`src/rtl/pulse_pkg.sv`:
```
// Shared types and constants for the pulse train generator.
package pulse_pkg;

    typedef enum logic [1:0] {
        IDLE = 2'd0,
        HIGH = 2'd1,
        LOW  = 2'd2,
        DONE = 2'd3
    } state_t;

    localparam int WIDTH_DEF   = 16;
    localparam int BURST_W_DEF = 8;
    localparam int CLAMP_MIN   = 2;

endpackage

```
`src/rtl/pulse_timer.sv`:
```
// Loadable down-counter; expire marks the last cycle of a phase (value == 1).
module pulse_timer #(
    parameter int WIDTH = 16
) (
    input  logic             clk,
    input  logic             reset,
    input  logic             load,
    input  logic [WIDTH-1:0] load_val,
    output logic [WIDTH-1:0] value,
    output logic             expire
);

    always_ff @(posedge clk or posedge reset) begin
        if (reset)
            value <= '0;
        else if (load)
            value <= load_val;
        else if (value != '0)
            value <= value - WIDTH'(1);
    end

    assign expire = (value == WIDTH'(1));

endmodule

```
`src/rtl/pulse_train_gen.sv`:
```
// Burst pulse-train generator: H cycles high, P-H cycles low, N pulses or until stop.
module pulse_train_gen
    import pulse_pkg::*;
#(
    parameter int WIDTH   = WIDTH_DEF,
    parameter int BURST_W = BURST_W_DEF
) (
    input  logic               clk,
    input  logic               reset,
    input  logic               start,
    input  logic               stop,
    input  logic [WIDTH-1:0]   period,
    input  logic [WIDTH-1:0]   high_len,
    input  logic [BURST_W-1:0] burst_cnt,
    output logic               so,
    output logic               edge_tick,
    output logic               busy,
    output logic               done_tick
);

    state_t               state, state_nx;
    logic [WIDTH-1:0]     p_lat, h_lat, p_clamp, h_clamp;
    logic [WIDTH-1:0]     load_val, tmr_val;
    logic [BURST_W-1:0]   n_lat, pulse_num;
    logic                 stop_pending, load, expire, last_pulse;
    logic                 unused_tmr;

    pulse_timer #(.WIDTH(WIDTH)) u_timer (
        .clk      (clk),
        .reset    (reset),
        .load     (load),
        .load_val (load_val),
        .value    (tmr_val),
        .expire   (expire)
    );

    // Phase sequencing only needs the expire strobe.
    assign unused_tmr = ^tmr_val;

    always_comb begin
        p_clamp = (period < WIDTH'(CLAMP_MIN)) ? WIDTH'(CLAMP_MIN) : period;
        if (high_len == '0)
            h_clamp = WIDTH'(1);
        else if (high_len >= p_clamp)
            h_clamp = p_clamp - WIDTH'(1);
        else
            h_clamp = high_len;
    end

    assign last_pulse = (n_lat != '0) && (pulse_num == n_lat);

    always_comb begin
        state_nx = state;
        load     = 1'b0;
        load_val = h_lat;
        case (state)
            IDLE: if (start) begin
                state_nx = HIGH;
                load     = 1'b1;
                load_val = h_clamp;
            end
            HIGH: if (expire) begin
                state_nx = LOW;
                load     = 1'b1;
                load_val = p_lat - h_lat;
            end
            // A stop arriving on the final low cycle still ends this period.
            LOW: if (expire) begin
                if (last_pulse || stop_pending || stop) begin
                    state_nx = DONE;
                end else begin
                    state_nx = HIGH;
                    load     = 1'b1;
                    load_val = h_lat;
                end
            end
            DONE:    state_nx = IDLE;
            default: state_nx = IDLE;
        endcase
    end

    always_ff @(posedge clk or posedge reset) begin
        if (reset) begin
            state        <= IDLE;
            p_lat        <= '0;
            h_lat        <= '0;
            n_lat        <= '0;
            pulse_num    <= '0;
            stop_pending <= 1'b0;
        end else begin
            state <= state_nx;
            if (state == IDLE && start) begin
                p_lat        <= p_clamp;
                h_lat        <= h_clamp;
                n_lat        <= burst_cnt;
                pulse_num    <= BURST_W'(1);
                stop_pending <= 1'b0;
            end else begin
                if ((state == HIGH || state == LOW) && stop)
                    stop_pending <= 1'b1;
                else if (state == DONE)
                    stop_pending <= 1'b0;
                if (state == LOW && state_nx == HIGH && n_lat != '0)
                    pulse_num <= pulse_num + BURST_W'(1);
            end
        end
    end

    // Outputs are registered from the next state so they align with it.
    always_ff @(posedge clk or posedge reset) begin
        if (reset) begin
            so        <= 1'b0;
            edge_tick <= 1'b0;
            busy      <= 1'b0;
            done_tick <= 1'b0;
        end else begin
            so        <= (state_nx == HIGH);
            edge_tick <= (state_nx == HIGH) && (state != HIGH);
            busy      <= (state_nx == HIGH) || (state_nx == LOW);
            done_tick <= (state_nx == DONE);
        end
    end

endmodule

```
`config.mk`:
```
export PLATFORM = ihp-sg13g2
export DESIGN_NAME = pulse_train_gen
export DESIGN_NICKNAME = d
export VERILOG_FILES = /design/src/rtl/pulse_pkg.sv /design/src/rtl/pulse_timer.sv /design/src/rtl/pulse_train_gen.sv
export SDC_FILE = /design/constraint.sdc
export NUM_CORES = 1
export LEC_CHECK = 0
export BUFFER_PORTS_ARGS = -buffer_cell sg13g2_buf_1
export CAP_MARGIN = 0
export CORE_MARGIN = 30
export CORE_UTILIZATION = 40
export DETAILED_ROUTE_END_ITERATION = 8
export MAX_ROUTING_LAYER = Metal4
export PLACE_DENSITY_LB_ADDON = 0.05
export RECOVER_POWER = 100
export SYNTH_ARGS = -nofsm -noshare
export SYNTH_HDL_FRONTEND = slang
export SYNTH_SLANG_ARGS = --single-unit
```
`constraint.sdc`:
```
create_clock -name clk -period 4.2 [get_ports clk]
set_input_delay 0 -clock clk [delete_from_list [all_inputs] [get_ports clk]]
set_output_delay 0 -clock clk [all_outputs]
set_load 0.005 [all_outputs]
```
==> impl_summary.txt, run 1 <==
----------------------------------------------------
[Outcome]
  Run status ... finished, violations left
  Violations in the final reports ... fanout limit

[STA]
  Unrepaired setup endpoints after global routing ... false
  Pins over their fanout limit ... 1
  Final cycle utilization of the critical path ... 58.1%
  Hold slack final ... 0.00680 ns
  Highest clock rate ... 410 MHz
  Count of endpoints failing setup in the final report ... 0
  Count of pins over their slew limit ... 0
  Number of hold-slack violations in the final timing report ... 0
  Clock tree skew after final layout ... 0.00385 ns
  Headroom to the max-slew limit ... 82.4%
  Transition at the pin with the smallest max-transition slack ... 0.441 ns
  Time the worst path needs with I/O delays and setup ... 2.44 ns
  Total negative slack ... 0 ns

[Clock tree]
  TritonCTS Buffers ... 17
  # Post-CTS Setup Buffers ... 0
  TritonCTS clock tree ... built
  Clock Sink Count ... 71
  Worst-case clock buffer depth ... 2
  Reg clk slew, reported paths ... 0.03 ns
  Source-to-sink clock delay at the later pin of the worst-skew pair ... 0.29 ns
  H-Tree Level Count ... 4
  Clock tree root driver cell ... sg13g2_buf_8

[Floorplanning]
  Die Area ... 45,200 sq um
  Io pins ... 48
  Number of well-tap cells placed ... 0
  Row count ... 40
  Area of the core region ... 23,000 sq um
  Die width ... 213 microns
  Effective utilization at floorplan ... 40.5%
  Die outline height ... 213 microns

[Hold path]
  Path category of the worst min-delay check ... input pin to flop
  Source of the worst hold timing path ... period[7]
  Hold-critical path depth ... 2
  Endpoint of the worst hold path ... p_lat[7]

[Layout]
  Fraction of final layout cells with drive strength greater than 1 ... 4.54%
  Total number of nets in the final design ... 764
  Syn-to-layout area delta ... 12.5%
  ANT cells ... 0
  Final cell utilization of the core ... 45.6%

[Worst setup path]
  Data required time at the worst endpoint ... 4.37 ns
  Worst-case register-to-register setup slack ... 1.88 ns
  Launch instance of the worst register-to-register path ... u_timer.value[13]
  Critical Path AT ... 2.61 ns
  Worst Path Max Fanout ... 8
  Crit path launch type ... input pin
  Reg-to-reg critical path endpoint ... pulse_num[7]
  Endpoint class of the critical path ... flop
  Worst-case reg-to-reg path depth ... 9
  Type of the worst setup path ... input pin to flop

[Route]
  Count of vias placed by the detailed router ... 4,645
  TritonRoute pass-1 iters ... 5
  Metal2 WL ... 10.3 mm
  Routed length per instance ... 28.4 microns
  Detailed Route Iter0 Violations ... 245
  Metal3 wirelength from detailed routing ... 9.89 mm
  Remaining DRCs ... 0
  WL Metal4 ... 491 microns
  Post-route ant nets ... 0
  Avg Vias per Cell ... 6.39
  DRT Wirelength ... 20.7 mm

[Global routing]
  Global-route wire length before repair ... 32.5 mm
  Number of global-route vias before repair ... 4,898
  Initial antenna violation count ... 0
  Largest net degree at the start of global routing ... 17
  Total congestion overflow ... 0
  All-Layer GR Usage ... 8.65%

[Synth]
  Most used standard cell by instance count after synthesis ... sg13g2_dfrbpq_1
  Number of synthesis warnings ... 1
  Share of Yosys cell area claimed by the top area cell type ... 37.3%
  Share of the yosys chip area belonging to registers ... 37.3%
  Cells after Synth ... 639
  Primary FF master, synth ... sg13g2_dfrbpq_1
  Netlist area before placement ... 9320 sq um
  Flip-flop and latch count after synthesis ... 71
  Most used standard cells in the synthesized netlist ... 71 x sg13g2_dfrbpq_1, 69 x sg13g2_o21ai_1, 53 x sg13g2_nand2_1
  Largest area contributor in the synthesized netlist ... sg13g2_dfrbpq_1
  Number of distinct library cells after synthesis ... 37
  Synthesized net count ... 683
  Main area contributors after synthesis ... sg13g2_dfrbpq_1 37%, sg13g2_o21ai_1 6.7%, sg13g2_xnor2_1 4.7%, sg13g2_nand2_1 4.1%, sg13g2_nor2_1 3.8%
  Synthesized area per cell ... 14.6 sq um

[Place]
  GPL Wtd Cong ... 0.647
  DP Wirelength ... 16.6 mm
  Count of buffers inserted at the top-level ports ... 47

[Pwr]
  Power per standard cell area ... 183 nW/um^2
  IR Drop Worst-Case VDD ... 4.22 mV
  Leakage component of the power ... 836 nW

[Job]
  Max-cap check violation count ... 0

----------------------------------------------------
-- worst max-delay path: stages --
cell                  delay [ns]
sg13g2_dlygate4sd3_1        0.36
sg13g2_buf_1                0.12
sg13g2_nor3_1               0.21
sg13g2_nand4_1              0.29
sg13g2_o21ai_1              0.34
sg13g2_nand2b_1             0.14
sg13g2_a221oi_1             0.13
sg13g2_nor2_1               0.25
sg13g2_buf_1                0.22
sg13g2_mux2_2               0.21
sg13g2_o21ai_1              0.14
sg13g2_and2_1               0.14
sg13g2_o21ai_1              0.06
-- flip-flops by register name, summed over array words and instances (netlist names) --
signal         cells
n_lat              8
busy               1
stop_pending       1
done_tick          1
edge_tick          1
pulse_num          8
p_lat             16
u_timer.value     16
h_lat             16
state              2
so                 1
-- where the power goes --
| part | total [W] | internal (W) | switching (W) |
|---|---|---|---|
| Sequential | 0.000950 | 0.000931 | 0.0000190 |
| Clock | 0.000822 | 0.000576 | 0.000245 |
| Combinational | 0.000148 | 0.0000754 | 0.0000726 |
-- worst max path at each step --
stage	start	endpoint	slack [ns]	cells after the start
global route	period[4]	u_timer.value[7]	1.54	14
finish	period[4]	u_timer.value[0]	1.76	13
floorplan	u_timer.value[13]	pulse_num[7]	2.49	11
CTS	period[4]	u_timer.value[0]	1.99	13
detailed placement	period[4]	u_timer.value[0]	2.05	12
global placement	period[4]	u_timer.value[0]	2.16	12
-- area by class of cell --
class	instances	area, sq um
repair buffers	99	891
clock inverters	9	49.0
clock buffers	17	749
inverters	41	223
flip-flops and latches	71	3480
fillers	1413	12500
multi-input cells	490	5090
-- cells in the final DEF (no fill, tap or decap), drive strengths merged --
| master | n |
|---|---|
| o21ai | 69 |
| a21oi | 32 |
| nand2 | 54 |
| and2 | 10 |
| nand2b | 24 |
| and4 | 4 |
| nand3b | 5 |
| xnor2 | 30 |
| nor2 | 53 |
| a221oi | 10 |
| a21o | 20 |
| a22oi | 12 |
| dfrbpq | 71 |
| buf | 97 |
| or2 | 2 |
| nor3 | 36 |
| nor2b | 27 |
| dlygate4sd3 | 19 |
| inv | 50 |
| or4 | 2 |
| nand3 | 22 |
| nor4 | 22 |
| mux2 | 24 |
| nand4 | 5 |
| and3 | 6 |
| xor2 | 21 |
-- through the flow --
stage	std cells	setup slack, ns	instance area (sq um)	total power, W
final	727	1.76	10500	0.00192
after detailed placement	682	2.05	9420	0.00109
after global routing	727	1.54	10500	0.00197
after floorplan	639	2.49	9320	0.00106
after global placement	682	2.16	9420	0.00110
after CTS	727	1.99	10500	0.00193
-- what timing repair did --
action / in CTS / in global routing
hold buffers: 19 / 0
endpoints found under the hold margin: 19 / 0
resized for setup: 0 / 0
setup endpoints to repair: 0 / 0
-- kinds of logic after synthesis --
kind of cell / Yosys count / share of synthesized area [%]
compound gates: 143 / 15.5
xor+xnor: 51 / 7.94
buf+inv: 78 / 7.61
flops: 71 / 37.3
mux: 24 / 4.77
simple gates: 272 / 26.9
-- per-layer routing --
metal   vias to the layer above  share of wire [%]  global-route usage [%]
Metal1                     2435                  -                       -
Metal2                     2129                 50                    14.8
Metal3                       81                 48                    10.6
Metal4                        0                2.4                       0
Metal5                        -                  0                       -
Power figures use the tool's default switching activity.
==> run 2, diff against run 1 <==
==> constraint.sdc (replaced) <==
create_clock -name clk -period 2.3 [get_ports clk]
set_input_delay 0 -clock clk [delete_from_list [all_inputs] [get_ports clk]]
set_output_delay 0 -clock clk [all_outputs]
set_load 0.005 [all_outputs]
==> run 2 against run 1 <==
Effect of this change: the flow still finishes with violations (fanout limit); utilization grew 0.58 points; critical path depth is the same; sequential share of layout area shrank 0.42 points; register-to-register slack lost 1.6 ns; non-clock buffer count grew 12; sequential power grew 83%; clock-buffer cell count is the same; clock power grew 82%; via count grew 3.3%; worst hold slack gained 0.022 ns; cell area grew 1.3%; largest power group unchanged.
==> impl_summary.txt, run 2 (synthesis results as in run 1) <==
----------------------------------------------------
[Worst setup path]
  Crit path launch type ... input pin
  Endpoint class of the critical path ... flop
  Type of the worst setup path ... input pin to flop
  Critical Path AT ... 2.21 ns
  Data required time at the worst endpoint ... 2.47 ns
  Worst-case register-to-register setup slack ... 0.29 ns
  Worst Path Max Fanout ... 8

[STA]
  Pins over their fanout limit ... 1
  Headroom to the max-slew limit ... 85.3%
  Number of hold-slack violations in the final timing report ... 0
  Clock tree skew after final layout ... 0.0119 ns
  Count of endpoints failing setup in the final report ... 0
  Final cycle utilization of the critical path ... 88.6%
  Highest clock rate ... 491 MHz
  Unrepaired setup endpoints after global routing ... false
  Transition at the pin with the smallest max-transition slack ... 0.368 ns
  Total negative slack ... 0 ns
  Time the worst path needs with I/O delays and setup ... 2.04 ns
  Count of pins over their slew limit ... 0

[Route]
  DRT Wirelength ... 21.0 mm
  Routed length per instance ... 28.4 microns
  Detailed Route Iter0 Violations ... 251
  Remaining DRCs ... 0
  Count of vias placed by the detailed router ... 4,797
  Post-route ant nets ... 0
  Avg Vias per Cell ... 6.49
  TritonRoute pass-1 iters ... 4

[Hold path]
  Path category of the worst min-delay check ... input pin to async pin

[Global routing]
  All-Layer GR Usage ... 8.83%
  Number of global-route vias before repair ... 4,915
  Largest net degree at the start of global routing ... 17
  Initial antenna violation count ... 0
  Total congestion overflow ... 0
  Global-route wire length before repair ... 32.9 mm

[Clock tree]
  H-Tree Level Count ... 4
  TritonCTS clock tree ... built
  TritonCTS Buffers ... 17
  # Post-CTS Setup Buffers ... 0
  Clock tree root driver cell ... sg13g2_buf_8
  Clock Sink Count ... 71
  Source-to-sink clock delay at the later pin of the worst-skew pair ... 0.30 ns
  Worst-case clock buffer depth ... 2
  Reg clk slew, reported paths ... 0.03 ns

[Pwr]
  Leakage component of the power ... 827 nW
  IR Drop Worst-Case VDD ... 27.0 mV
  Power per standard cell area ... 331 nW/um^2

[Floorplanning]
  Effective utilization at floorplan ... 40.5%
  Area of the core region ... 23,000 sq um
  Die width ... 213 microns
  Row count ... 40
  Die Area ... 45,200 sq um
  Io pins ... 48
  Number of well-tap cells placed ... 0
  Die outline height ... 213 microns

[Layout]
  Area occupied by multi-input gates ... 5110 sq um
  Fill count ... 1,414
  Most frequent cells in the layout ... 89 x sg13g2_buf_1, 71 x sg13g2_dfrbpq_1, 69 x sg13g2_o21ai_1, 53 x sg13g2_nand2_1
  Biggest registers after layout ... h_lat x16, p_lat x16, u_timer.value x16
  ANT cells ... 0
  Finished Layout Cells ... 739
  Fraction of final layout cells with drive strength greater than 1 ... 4.87%
  Syn-to-layout area delta ... 13.9%
  Total number of nets in the final design ... 776
  Most common library cell in the layout ignoring fill and taps ... sg13g2_buf_1
  Sequential cell area ... 3480 sq um

[Place]
  GPL Wtd Cong ... 0.645
  Count of buffers inserted at the top-level ports ... 47
  DP Wirelength ... 17.0 mm
  Placed cell count ... 691

[Outcome]
  Run status ... finished, violations left
  Violations in the final reports ... fanout limit

[Job]
  Max-cap check violation count ... 0

----------------------------------------------------
==> run 2: cell type report <==
cell class / instances / share of cell area, %
Clock inverter: 9 / 0.461
Inverter: 41 / 2.10
Multi-Input combinational cell: 490 / 48.2
Sequential cell: 71 / 32.8
Timing Repair Buffer: 111 / 9.47
Clock buffer: 17 / 7.06
==> run 2: worst max-delay path, cell delays in order <==
cell	delay (ns)
sg13g2_dlygate4sd3_1	0.36
sg13g2_buf_1	0.13
sg13g2_nor2b_1	0.11
sg13g2_nor4_1	0.22
sg13g2_a22oi_1	0.11
sg13g2_and3_1	0.10
sg13g2_a221oi_1	0.30
sg13g2_nor2_2	0.19
sg13g2_buf_1	0.18
sg13g2_mux2_1	0.17
sg13g2_nor2_1	0.07
sg13g2_nor4_2	0.22
sg13g2_a21oi_1	0.06
==> run 2: path summary, 6_finish.rpt <==
path / start / end / cells after the start
setup / recovery: period[7] / u_timer.value[1] / 13
max in group asynchronous: reset / u_timer.value[15] / 5
hold / removal: reset / u_timer.value[5] / 2
setup reg to reg: u_timer.value[8] / pulse_num[7] / 9
hold reg to reg: p_lat[15] / p_lat[15] / 2
min in group clk: period[10] / p_lat[10] / 2
==> run 2: stage by stage <==
step                      area, sq um  setup WS [ns]  util, %  hold WS (ns)  power [W]
after floorplan                  9320          0.587        -        0.0956    0.00194
after global placement           9480          0.374     41.2         0.189    0.00200
after detailed placement         9480          0.354     41.2         0.192    0.00200
after CTS                       10600          0.360     46.3        0.0208    0.00354
after global routing            10600          0.102     46.2       0.00593    0.00362
final                           10600          0.262     46.2        0.0292    0.00351
==> run 2: routing by layer <==
layer	GRT usage, %	up-vias	routed length [microns]
Metal1	-	2469	-
Metal4	0.146	0	662
Metal3	11.1	109	10300
Metal5	-	-	0
Metal2	14.6	2219	10000
==> run 2: power breakdown <==
part           internal [W]  total (W)  switching (W)
Sequential          0.00170    0.00174      0.0000364
Clock               0.00105    0.00150       0.000444
Combinational      0.000140   0.000278       0.000138
Total               0.00289    0.00351       0.000619
==> run 2: what timing repair did <==
item | 4_1_cts | 5_1_grt
hold buffers | 22 | 0
endpoints found under the hold margin | 21 | 0
gates resized for setup | 0 | 0
==> run 3, diff against run 2 <==
--- a/config.mk
+++ b/config.mk
@@ -5,10 +5,13 @@
 export SDC_FILE = /design/constraint.sdc
 export NUM_CORES = 1
 export LEC_CHECK = 0
+export ABC_AREA = 1
 export BUFFER_PORTS_ARGS = -buffer_cell sg13g2_buf_1
 export CAP_MARGIN = 0
 export CORE_MARGIN = 30
 export CORE_UTILIZATION = 40
+export CTS_BUF_LIST = sg13g2_buf_8 sg13g2_buf_16
+export CTS_CLUSTER_DIAMETER = 120
 export DETAILED_ROUTE_END_ITERATION = 8
 export MAX_ROUTING_LAYER = Metal4
 export PLACE_DENSITY_LB_ADDON = 0.05
==> run 3 against run 2 <==
Effect of this change: the flow still finishes with violations (fanout limit); worst setup slack got worse by 0.020 ns; fmax is 0.97% lower; first-iteration DRC count is 17% lower; flip-flop and latch count unchanged; critical path depth increased by 9; die area down 6.3%; sequential power grew 39%.
==> impl_summary.txt, run 3 <==
----------------------------------------------------
[Synth]
  Synthesized area per cell ... 13.8 sq um
  Primary FF master, synth ... sg13g2_dfrbpq_1
  Main area contributors after synthesis ... sg13g2_dfrbpq_1 41%, sg13g2_o21ai_1 5.9%, sg13g2_inv_1 5.2%, sg13g2_nand2_1 4.9%, sg13g2_nor2_1 4.7%
  Largest area contributor in the synthesized netlist ... sg13g2_dfrbpq_1
  Number of distinct library cells after synthesis ... 31
  Netlist area before placement ... 8510 sq um
  Synthesized net count ... 661
  Share of Yosys cell area claimed by the top area cell type ... 40.9%
  Most used standard cells in the synthesized netlist ... 82 x sg13g2_inv_1, 71 x sg13g2_dfrbpq_1, 57 x sg13g2_nand2_1
  Flip-flop and latch count after synthesis ... 71
  Number of synthesis warnings ... 1
  Most used standard cell by instance count after synthesis ... sg13g2_inv_1
  Share of the yosys chip area belonging to registers ... 40.9%
  Cells after Synth ... 617

[Worst setup path]
  Crit path launch type ... input pin
  Worst Path Max Fanout ... 8
  Type of the worst setup path ... input pin to flop
  Worst-case reg-to-reg path depth ... 20
  Dominant cell type by count on the critical path ... sg13g2_nand2_2
  Worst path cell trace ... dlygate4sd3_1, buf_1, nor4_2, nand4_1, nand2_2, inv_1, a22oi_1, nand2_1, o21ai_1, o21ai_1, a21oi_1, o21ai_1, nand2b_1, nand2_2, buf_1, nand2b_1, nand3_1, inv_1, a21oi_1, nand2_2, nand2_2, nand2_2
  Endpoint class of the critical path ... flop
  Kind of cell with the highest combined delay on the critical path ... simple AND/OR/NAND/NOR gates
  Worst-case register-to-register setup slack ... 0.27 ns
  Stages on the worst setup path ... 22
  Critical Path AT ... 2.25 ns
  Data required time at the worst endpoint ... 2.49 ns
  Worst path bufs/invs ... 5
  Crit path largest cell delay ... 0.36 ns
  Cell with the biggest individual delay on the critical path ... sg13g2_dlygate4sd3_1

[Route]
  Routed length per instance ... 24.9 microns
  DRT Wirelength ... 18.3 mm
  Avg Vias per Cell ... 6.02
  Count of vias placed by the detailed router ... 4,423
  Remaining DRCs ... 0
  TritonRoute pass-1 iters ... 5
  Post-route ant nets ... 0
  Detailed Route Iter0 Violations ... 208

[Global routing]
  Total congestion overflow ... 0
  Global-route wire length before repair ... 29.3 mm
  All-Layer GR Usage ... 8.28%
  Global-route Metal3 utilization ... 10.2%
  Metal2 track demand over resource ... 13.9%
  Global-route Metal4 utilization ... 0.291%
  Initial antenna violation count ... 0
  Most Used Layer, Global Route ... Metal2
  Number of global-route vias before repair ... 4,732
  Largest net degree at the start of global routing ... 17

[Place]
  GPL Wtd Cong ... 0.638
  DP Wirelength ... 15.0 mm
  Placement Setup Slack ... 0.0585 ns
  Count of buffers inserted at the top-level ports ... 47

[Clock tree]
  Source-to-sink clock delay at the later pin of the worst-skew pair ... 0.30 ns
  Worst-case clock buffer depth ... 2
  TritonCTS clock tree ... built
  Clock Sink Count ... 71
  TritonCTS Buffers ... 17
  Clock tree root driver cell ... sg13g2_buf_8
  Reg clk slew, reported paths ... 0.03 ns
  H-Tree Level Count ... 4

[Layout]
  Sequential cell area ... 3480 sq um
  ANT cells ... 0
  Area occupied by multi-input gates ... 4320 sq um
  Most common library cell in the layout ignoring fill and taps ... sg13g2_inv_1
  Total number of nets in the final design ... 772
  Most frequent cells in the layout ... 91 x sg13g2_inv_1, 89 x sg13g2_buf_1, 71 x sg13g2_dfrbpq_1, 56 x sg13g2_nand2_1
  Fill count ... 1,301
  Biggest registers after layout ... h_lat x16, p_lat x16, u_timer.value x16
  Fraction of final layout cells with drive strength greater than 1 ... 9.93%
  Syn-to-layout area delta ... 19.0%
  Final cell utilization of the core ... 48.5%

[Hold path]
  Hold-critical path depth ... 3
  Path category of the worst min-delay check ... input pin to flop

[STA]
  Count of endpoints failing setup in the final report ... 0
  Total negative slack ... 0 ns
  Clock tree skew after final layout ... 0.0152 ns
  Worst setup margin ... 0.242 ns
  Transition at the pin with the smallest max-transition slack ... 0.312 ns
  Time the worst path needs with I/O delays and setup ... 2.06 ns
  Headroom to the max-slew limit ... 87.6%
  Unrepaired setup endpoints after global routing ... false
  Number of hold-slack violations in the final timing report ... 0
  Highest clock rate ... 486 MHz
  Pins over their fanout limit ... 1
  Count of pins over their slew limit ... 0
  Final cycle utilization of the critical path ... 89.5%

[Floorplanning]
  Io pins ... 48
  Row count ... 38
  Number of well-tap cells placed ... 0
  Die width ... 206 microns
  Die outline height ... 206 microns
  Area of the core region ... 20,900 sq um
  Die Area ... 42,400 sq um
  Effective utilization at floorplan ... 40.7%

[Pwr]
  IR Drop Worst-Case VDD ... 13.1 mV
  Leakage component of the power ... 719 nW
  Power per standard cell area ... 497 nW/um^2

[Outcome]
  Violations in the final reports ... fanout limit
  Run status ... finished, violations left

[Job]
  Max-cap check violation count ... 0

----------------------------------------------------
run 3: cell types whose count changed after synthesis, moves of 7 or more:
| cell | delta |
|---|---|
| sg13g2_inv_1 | +41 |
| sg13g2_nand2_2 | +30 |
| sg13g2_nor2b_1 | -19 |
| sg13g2_a21o_1 | -17 |
| sg13g2_nor3_1 | -17 |
| sg13g2_o21ai_1 | -14 |
| sg13g2_mux2_1 | -12 |
| sg13g2_xor2_1 | -12 |
| sg13g2_a21oi_1 | +10 |
| sg13g2_a221oi_1 | +10 |
| sg13g2_nand3_1 | +9 |
| sg13g2_xnor2_1 | -9 |
| sg13g2_buf_8 | -7 |
run 3: cell families after synthesis:
logic type | Yosys count | synth area share, %
AOI/OAI and AO/OA | 134 | 16.0
muxes | 7 | 1.49
xor gates and xnor gates | 30 | 5.12
and+or+nand+nor | 265 | 28.0
DFF | 71 | 40.9
buffers and inverters | 110 | 8.53
run 3: power by group:
group | internal [W] | total [W] | switching (W)
Combinational | 0.000530 | 0.00113 | 0.000603
Sequential | 0.00218 | 0.00241 | 0.000229
Clock | 0.00105 | 0.00150 | 0.000444
Total | 0.00376 | 0.00504 | 0.00128
run 3: final cells by class:
class,count,share of cell area [%]
Sequential cell,71,34.3
Inverter,91,5.19
Multi-Input combinational cell,436,42.7
Clock buffer,17,7.40
Timing Repair Buffer,111,9.92
Clock inverter,9,0.484
run 3: worst paths after layout:
check / from / end
setup / recovery: period[8] / u_timer.value[15]
hold / removal: period[14] / p_lat[14]
setup reg to reg: u_timer.value[8] / pulse_num[7]
hold reg to reg: p_lat[10] / p_lat[10]
max in group asynchronous: reset / h_lat[0]
min in group asynchronous: reset / so
run 3: metal layers:
metal	wire length [microns]	up-vias
Metal1	-	2366
Metal2	9150	1979
Metal3	8670	78
Metal4	490	0
Metal5	0	-
run 3: stage by stage:
step                      total power (W)  cell area (sq um)  instances  hold slack (ns)
after floorplan                   0.00326               8510        617            0.110
after global placement            0.00351               8920        682            0.186
after CTS                         0.00506              10100        730          0.00784
after detailed placement          0.00352               8920        682            0.190
after global routing              0.00531              10100        735          0.00622
final                             0.00504              10100        735          0.00699
run 3: what timing repair did:
action                                  CTS  global route
resized for setup                         0             3
endpoints found under the setup margin    0            17
setup buffers                             0             5
hold buffers                             22             0
hold endpoints to repair                 21             0
run 3: worst register-to-register path: stages, from the launching register on:
cell,delay [ns]
sg13g2_dfrbpq_1,0.20
sg13g2_nor4_1,0.17
sg13g2_inv_1,0.10
sg13g2_nor4_2,0.10
sg13g2_nand3_1,0.15
sg13g2_nor3_2,0.11
sg13g2_nand2_2,0.09
sg13g2_nor2_2,0.10
sg13g2_nand3_1,0.16
sg13g2_nor2_2,0.12
sg13g2_nand2_2,0.06
sg13g2_inv_2,0.04
sg13g2_nand2_2,0.05
sg13g2_inv_2,0.05
sg13g2_nand2_2,0.05
sg13g2_inv_2,0.04
sg13g2_nand2_2,0.05
sg13g2_inv_2,0.05
sg13g2_nand2_2,0.07
sg13g2_o21ai_1,0.10
sg13g2_a21oi_1,0.04
